===== src/rtl/coa_bus_pkg.sv =====
// Shared definitions for the register-transfer bus: FSM encodings, bus width, index-width helper.
package coa_bus_pkg;

    localparam int BUS_W = 16;

    typedef enum logic [1:0] {
        IDLE  = 2'd0,
        DRIVE = 2'd1,
        LOAD  = 2'd2,
        ACK   = 2'd3
    } xfer_state_e;

    // Minimum index width for v items, evaluable at elaboration time.
    function automatic int clog2(input int v);
        int r;
        r = 0;
        for (int i = 0; i < 31; i++) begin
            if ((1 << i) < v) r = i + 1;
        end
        return r;
    endfunction

endpackage


===== src/rtl/bus_xfer_arbiter_rr_pick.sv =====
// Combinational round-robin picker: first set req bit searching upward from ptr+1, with wrap.
// Zero latency; any=0 when no request is pending.
module rr_pick #(
    parameter int N    = 4,
    parameter int IDXW = 2
) (
    input  logic [N-1:0]    req,
    input  logic [IDXW-1:0] ptr,
    output logic [IDXW-1:0] grant_idx,
    output logic            any
);

    logic [IDXW-1:0] idx;

    always_comb begin
        grant_idx = '0;
        any       = 1'b0;
        idx       = ptr;
        for (int k = 0; k < N; k++) begin
            // Explicit wrap so non-power-of-two N never indexes past N-1.
            idx = (idx == IDXW'(N - 1)) ? '0 : idx + 1'b1;
            if (!any && req[idx]) begin
                any       = 1'b1;
                grant_idx = idx;
            end
        end
    end

endmodule


===== src/rtl/bus_xfer_arbiter.sv =====
// Round-robin sequencer for register-to-register transfers on the shared bus (DRIVE, LOAD, ACK).
// Grant to first t_en is one cycle; ack three cycles after grant, or one cycle for a rejected request.
module bus_xfer_arbiter
    import coa_bus_pkg::*;
#(
    parameter  int N    = 4,
    localparam int IDXW = clog2(N)
) (
    input  logic                clk,
    input  logic                reset,
    input  logic [N-1:0]        req,
    input  logic [N*IDXW-1:0]   dst,
    output logic [N-1:0]        t_en,
    output logic [N-1:0]        l_en,
    output logic [N-1:0]        ack,
    output logic                err,
    output logic                busy
);

    localparam logic [IDXW:0] N_W = (IDXW + 1)'(N);

    xfer_state_e     state_q, state_d;
    logic [IDXW-1:0] src_q, src_d;
    logic [IDXW-1:0] d_q, d_d;
    logic            rej_q, rej_d;
    logic [IDXW-1:0] ptr_q, ptr_d;

    logic [N-1:0]    t_en_q, t_en_d;
    logic [N-1:0]    l_en_q, l_en_d;
    logic [N-1:0]    ack_q, ack_d;
    logic            err_q, err_d;
    logic            busy_q, busy_d;

    logic [IDXW-1:0] grant_idx;
    logic            any;
    logic [IDXW-1:0] dsel;
    logic [N-1:0]    src_oh, d_oh;

    rr_pick #(
        .N    (N),
        .IDXW (IDXW)
    ) u_rr_pick (
        .req       (req),
        .ptr       (ptr_q),
        .grant_idx (grant_idx),
        .any       (any)
    );

    always_comb begin
        dsel = '0;
        for (int i = 0; i < N; i++) begin
            if (grant_idx == IDXW'(i)) dsel = dst[i*IDXW +: IDXW];
        end
    end

    always_comb begin
        state_d = state_q;
        src_d   = src_q;
        d_d     = d_q;
        rej_d   = rej_q;
        ptr_d   = ptr_q;
        case (state_q)
            IDLE: begin
                if (any) begin
                    src_d   = grant_idx;
                    d_d     = dsel;
                    rej_d   = (dsel == grant_idx) || ({1'b0, dsel} >= N_W);
                    state_d = rej_d ? ACK : DRIVE;
                end
            end
            DRIVE:   state_d = LOAD;
            LOAD:    state_d = ACK;
            ACK: begin
                ptr_d   = src_q;
                state_d = IDLE;
            end
            default: state_d = IDLE;
        endcase
    end

    // Outputs decode the next state so every strobe leaves a flop in the cycle it applies to.
    always_comb begin
        src_oh = '0;
        d_oh   = '0;
        for (int i = 0; i < N; i++) begin
            src_oh[i] = (src_d == IDXW'(i));
            d_oh[i]   = (d_d == IDXW'(i));
        end
        t_en_d = (state_d == DRIVE || state_d == LOAD) ? src_oh : '0;
        l_en_d = (state_d == LOAD) ? d_oh : '0;
        ack_d  = (state_d == ACK) ? src_oh : '0;
        err_d  = (state_d == ACK) && rej_d;
        busy_d = (state_d != IDLE);
    end

    always_ff @(posedge clk or negedge reset) begin
        if (!reset) begin
            state_q <= IDLE;
            src_q   <= '0;
            d_q     <= '0;
            rej_q   <= 1'b0;
            ptr_q   <= IDXW'(N - 1);
            t_en_q  <= '0;
            l_en_q  <= '0;
            ack_q   <= '0;
            err_q   <= 1'b0;
            busy_q  <= 1'b0;
        end else begin
            state_q <= state_d;
            src_q   <= src_d;
            d_q     <= d_d;
            rej_q   <= rej_d;
            ptr_q   <= ptr_d;
            t_en_q  <= t_en_d;
            l_en_q  <= l_en_d;
            ack_q   <= ack_d;
            err_q   <= err_d;
            busy_q  <= busy_d;
        end
    end

    assign t_en = t_en_q;
    assign l_en = l_en_q;
    assign ack  = ack_q;
    assign err  = err_q;
    assign busy = busy_q;

endmodule

===== config.mk =====
export PLATFORM = asap7
export DESIGN_NAME = bus_xfer_arbiter
export DESIGN_NICKNAME = d
export VERILOG_FILES = /design/src/rtl/coa_bus_pkg.sv /design/src/rtl/bus_xfer_arbiter_rr_pick.sv /design/src/rtl/bus_xfer_arbiter.sv
export SDC_FILE = /design/constraint.sdc
export NUM_CORES = 1
export LEC_CHECK = 0
export ABC_CLOCK_PERIOD_IN_PS = 610
export CORE_ASPECT_RATIO = 0.9
export CORE_UTILIZATION = 48
export CORNER = TC
export DETAILED_ROUTE_END_ITERATION = 7
export DONT_BUFFER_PORTS = 1
export PLACE_DENSITY = 0.65
export SYNTH_ARGS = -nofsm -noshare
export SYNTH_HDL_FRONTEND = slang
export SYNTH_SLANG_ARGS = --single-unit

===== constraint.sdc =====
# times in ps, capacitances in fF
create_clock -name clk -period 610 [get_ports clk]
set_input_delay 122 -clock clk [delete_from_list [all_inputs] [get_ports clk]]
set_output_delay 122 -clock clk [all_outputs]
set_load 1 [all_outputs]

# Yosys cells after proc, flatten, opt, wreduce, memory -nomap -nowiden
# Index checks and enable logic that the tools add are counted.
dict set report totals {
  register_bits 23
  inputBits 14
  output_inout_bits 14
  word_cells 87
}
dict set report classes {
  addsub 4
  n_lt_le_gt_ge 4
  n_eq_ne 20
  mux 36
  n_reduce_logical 13
}
# cell count
set op_table {}
lappend op_table {{2-bit 2-to-1 mux} 18}
lappend op_table {{2-bit == test, second input constant} 14}
lappend op_table {{2-bit by 3-bit less-than comparator with 1-bit output, second input constant} 4}
lappend op_table {{4-bit 2-to-1 mux} 3}
lappend op_table {{2-bit by 1-bit == test with 1-bit output, second input constant} 5}
lappend op_table {{1-bit 2-to-1 mux} 10}
lappend op_table {{2-bit by 1-bit adder with 2-bit output, second input constant} 4}
lappend op_table {{1-bit binary-select mux with 2-bit select} 4}
lappend op_table {{2-bit zero test} 4}
lappend op_table {{2-bit one-hot mux with 4 select lines} 1}
lappend op_table {{1-bit logical AND} 4}
lappend op_table {{1-bit zero test} 3}
lappend op_table {{2-bit == test} 1}
lappend op_table {{2-bit nonzero test} 1}
lappend op_table {{1-bit logical OR} 1}

# Depth between registers and ports, before layout
dict set report depth {
  word_depth 26
  ltp_mapped 8
}

# Modules after synthesis
# Synthesis repeated with hierarchy kept, for this count alone.
dict set report unflattened {
  hier_cells 140
  hier_area_um2 19.537
}
# mod instances cells_per_inst area_each_um2 seq_area_each_um2
set by_module_without_submodules {}
lappend by_module_without_submodules {bus_xfer_arbiter 1 126 18.269 8.719}
lappend by_module_without_submodules {rr_pick 1 14 1.268 0.000}

# Least setup slack after synthesis
# OpenSTA, ideal clock, no wires.
dict set report synth_timing {
  path_kind {input to register}
  startpoint {in req[2]}
  endpoint {reg err_q (netlist: err)}
  setup_ps 19.1
  arrival_ps 341.2
  t_required_ps 590.9
  setup_slack_ps 249.8
  cell_stages 7
  n_path_buf 0
  path_cell_list {NAND2x1 > AO22x1 > AOI221x1 > AND2x2 > OR3x1 > AOI221x1 > AO22x2}
}
dict set report synth_between {
  elab_chain_len 23
  word_cells_on_any_way 38
  cone_classes {eq/ne: 5; mux: 25; reduce/logical: 8}
}
# element line
set synth_lines {}
lappend synth_lines {{start, declared} bus_xfer_arbiter.sv:11} ;# input logic [N-1:0] req,
lappend synth_lines {{1-bit binary-select mux with 2-bit select} bus_xfer_arbiter_rr_pick.sv:22} ;# if (!any && req[idx]) begin
lappend synth_lines {{1-bit 2-to-1 mux (not written as such)} bus_xfer_arbiter_rr_pick.sv:22}
lappend synth_lines {{1-bit 2-to-1 mux} bus_xfer_arbiter_rr_pick.sv:22}
lappend synth_lines {{1-bit zero test} bus_xfer_arbiter_rr_pick.sv:22}
lappend synth_lines {{1-bit logical AND} bus_xfer_arbiter_rr_pick.sv:22}
lappend synth_lines {{1-bit 2-to-1 mux} bus_xfer_arbiter_rr_pick.sv:22}
lappend synth_lines {{1-bit zero test} bus_xfer_arbiter_rr_pick.sv:22}
lappend synth_lines {{1-bit logical AND} bus_xfer_arbiter_rr_pick.sv:22}
lappend synth_lines {{[... 5 more ...]} --}
lappend synth_lines {{2-bit 2-to-1 mux (4 in series)} bus_xfer_arbiter.sv:52} ;# if (grant_idx == IDXW'(i)) dsel = dst[i*IDXW +: IDXW];
lappend synth_lines {{2-bit == test} bus_xfer_arbiter.sv:67} ;# rej_d = (dsel == grant_idx) || ({1'b0, dsel} >= N_W);
lappend synth_lines {{2-bit 2-to-1 mux} bus_xfer_arbiter.sv:68} ;# state_d = rej_d ? ACK : DRIVE;
lappend synth_lines {{2-bit 2-to-1 mux} bus_xfer_arbiter.sv:64} ;# if (any) begin
lappend synth_lines {{2-bit one-hot mux with 4 select lines} bus_xfer_arbiter.sv:62} ;# case (state_q)
lappend synth_lines {{2-bit == test} bus_xfer_arbiter.sv:92} ;# err_d = (state_d == ACK) && rej_d;
lappend synth_lines {{1-bit logical AND (*)} bus_xfer_arbiter.sv:92}
lappend synth_lines {{named net err_d} bus_xfer_arbiter.sv:31} ;# logic err_q, err_d;
lappend synth_lines {{end signal, assigned} bus_xfer_arbiter.sv:117} ;# err_q <= err_d;
lappend synth_lines {{end, declared} bus_xfer_arbiter.sv:31}
# Mark *: on every way through the listed nets, which the timed path passes. The rest lies on a longest branch. The select of a mux whose other input is x is not followed.
# A chain may end at the register's enable or synchronous reset.

# Worst setup path after layout
dict set report layout_timing {
  startpoint {reg ptr_q[1]}
  endpoint {reg err_q (netlist: err)}
}
dict set report layout_between {
  elab_chain_len 25
  word_cells_on_any_way 50
  cone_classes {add/sub: 4; eq/ne: 9; mux: 29; reduce/logical: 8}
}
# element line
set layout_lines {}
lappend layout_lines {{start, declared} bus_xfer_arbiter.sv:26} ;# logic [IDXW-1:0] ptr_q, ptr_d;
lappend layout_lines {{start signal, assigned} bus_xfer_arbiter.sv:102} ;# ptr_q <= IDXW'(N - 1);
lappend layout_lines {{start signal, assigned} bus_xfer_arbiter.sv:113} ;# ptr_q <= ptr_d;
lappend layout_lines {{2-bit by 1-bit adder with 2-bit output or 2-bit == test (tied branches)} bus_xfer_arbiter_rr_pick.sv:21} ;# idx = (idx == IDXW'(N - 1)) ? '0 : idx + 1'b1;
lappend layout_lines {{2-bit 2-to-1 mux (*)} bus_xfer_arbiter_rr_pick.sv:21}
lappend layout_lines {{parallel branches: the longest is 22 deep, another holds 2-bit by 1-bit adder with 2-bit output} --}
lappend layout_lines {{1-bit logical AND (*)} bus_xfer_arbiter.sv:92}
lappend layout_lines {{named net err_d} bus_xfer_arbiter.sv:31}
# Mark *: on every way through the listed nets, which the timed path passes. The select of a mux whose other input is x is not followed.

==> results.yml <==
status:
  status: "complete, no violations"
sta:
  clock.fmax_mhz: 2870
  rsz0062_at_grt: "no"
  maxSlewHeadroom_pct: 69.9
  setup_viol: 0
  clock_skew_ps: 4.70
  hold_viol: 0
  worst_slew_pin_slew_ps: 96.5
  finalCritPeriodShare_pct: 57.1
  fin_tns_setup_ps: 0
  drv_slew: 0
  hold_ws_ps: 43.5
  fin_crit_ps: 348
layout:
  final_cell_mix: "23 x INVx1, 23 x DFFASRHQNx1, 23 x TIEHIx1"
  drive_gt1_share_pct: 22.4
  nets: 167
  diodes: 0
  area_growth_pct: 11.9
  fillers: 201
clock_tree:
  cts_setup_buffers: 0
  clkTransAtPathRegs_ps: 38
  cts.path.max_buffers: 2
  cts_root_buf: "BUFx2"
  cts.sinks: 23
  holdBufCountCts: 0
  cts_max_level: 1
  clock_latency_ps: 48
  cts_tree: "built"
  numCtsBuffers: 3
  ctsResizeCount: 0
power_and_ir_drop:
  netSwitchingFraction_pct: 41.2
  power_frac_comb_pct: 48.8
  sequentialPowerShare_pct: 41.5
  power_density_nw_per_um2: 9780
  ir_worst_vdd_v: 0.00226
  total_power_w: 0.000200
  pwr-share-clk_pct: 9.7
  p_sw_w: 0.0000823
  power.leakage_nw: 11.4
  cellInternalPower_w: 0.000117
placement:
  hpwl_um: 243
  globalplace.congestion: 0.499
  portBuffers: 0
global_route:
  grt.overflow.total: 0
  grt_pass1_vias: 1076
  grt_max_degree: 24
  grt_pass1_wl_um: 487
  grt_use_total_pct: 5.81
drt:
  drc: 0
  wl_per_cell_um: 1.52
  wl_m2_um: 114
  m4_length_um: 41
  drt-initial-drc-count: 24
  drt-vias-per-instance: 5.92
  drt_wl_total_um: 294
  top_layer: "M5"
  drtPass1Iterations: 2
  ant_nets: 0
  wl_m3_um: 127
  vias: 1149
critical_path:
  crit_path_max_fanout: 8
  cp_top_family: "compound AO/OA/AOI/OAI gates"
  start_kind: "flip-flop"
  slowest_stage: "DFFASRHQNx1"
  endpoint_kind: "flip-flop"
  cp.required_ps: 643
  arrival_ps: 381
  worstPathCellList: "INVx2 > AO21x2 > AOI221x1 > AND2x2 > OR3x1 > AOI221x1 > AO22x2"
  cp_num_buf_inv: 1
  crit_top_cell: "AOI221x1"
  crit_type: "flip-flop to flip-flop"
  slowest_delay_ps: 84
floorplanning:
  die_x_um: 8.50
  io_pins: 28
  start_util_pct: 50.1
  dieArea_sq_um: 66.7
  num_rows: 21
  core_area_sq_um: 36.4
  chipHeight_um: 7.85
synth:
  async_flop_share_pct: 100
  ys.flop_type: "DFFASRHQNx1"
  ys_seq_elements: 23
  synth_area_leaders: "DFFASRHQNx1 48%, INVx1 5.5%, AND2x2 5.3%"
  synth_top_area_cell: "DFFASRHQNx1"
  ys_types: 28
  syn_area_per_cell_sq_um: 0.140
  syn_inst: 130
  yosysTopAreaCellShare_pct: 47.8
  ys_seq_area_share_pct: 47.8
  yosys_warnings: 1
  synth_area_sq_um: 18.2
run:
  cap_violations: 0
hold_path:
  min-delay-path-class: "input pin to async pin"
[per-stage QoR]
stage	utilization, %	setup WS [ps]	std cells	instance area [sq um]
3_3_place_gp	55.2	239	190	20.1
5_1_grt	56.0	252	194	20.4
3_5_place_dp	55.2	233	190	20.1
2_1_floorplan	-	250	152	19.2
6_report	56.0	262	194	20.4
4_1_cts	56.0	263	194	20.4
[power groups by stage]
stage | Combinational [W] | Sequential [W] | Clock [W]
finish | 0.0000973 | 0.0000829 | 0.0000194
global route | 0.000103 | 0.0000843 | 0.0000208
CTS | 0.0000982 | 0.0000830 | 0.0000198
detailed placement | 0.0000983 | 0.0000845 | 0
global placement | 0.0000969 | 0.0000846 | 0
floorplan | 0.0000981 | 0.0000777 | 0
[final timing paths]
| kind | start | to | slack (ps) | cells past startpoint |
|---|---|---|---|---|
| max in group asynchronous | reset | ptr_q[1] | 542 | 0 |
| hold reg to reg | rej_q | rej_q | 66 | 2 |
| min in group clk | rej_q | rej_q | 66 | 2 |
| hold / removal | reset | src_q[1] | 43 | 0 |
| setup reg to reg | ptr_q[1] | err | 262 | 7 |
| setup / recovery | ptr_q[1] | err | 262 | 7 |
[flip-flops by register name, indices dropped and copies added (netlist names)]
| register | flops |
|---|---|
| src_q | 2 |
| err | 1 |
| l_en | 4 |
| state_q | 2 |
| t_en | 4 |
| ack | 4 |
| d_q | 2 |
| ptr_q | 2 |
| busy | 1 |
| rej_q | 1 |
[Yosys cell counts (all sizes together) (4+ instances only)]
cell        n
OR3         4
AO22        5
DFFASRHQN  23
OA21        9
AO32        4
AND3       10
NAND2       8
NOR2        8
AND2       11
INV        25
BUF         4
AO21        6
[layout make-up]
class	count	area [sq um]	area share (%)
Tap cell	42	1.22	6.00
Multi-Input combinational cell	77	8.03	39.4
Tie cell	23	1.01	4.93
Inverter	25	1.14	5.57
Sequential cell	23	8.72	42.7
Clock buffer	4	0.292	1.43
[layer usage]
layer | vias to the layer above | track usage [%]
M4 | 11 | 3.41
M5 | 0 | 1.62
M1 | 454 | -
M2 | 616 | 13.0
M7 | - | 0
M6 | 0 | 0
M3 | 68 | 10.8
[logic make-up (layout without fill, tap and decap cells)]
family	Yosys count	after routing	share of synthesized area, %
and+or+nand+nor	44	44	21.7
AOI/OAI and AO/OA	33	33	22.3
buffers and inverters	29	29	7.91
DFF	23	23	47.8
other	1	23	0.240
Power figures use the tool's default switching activity.
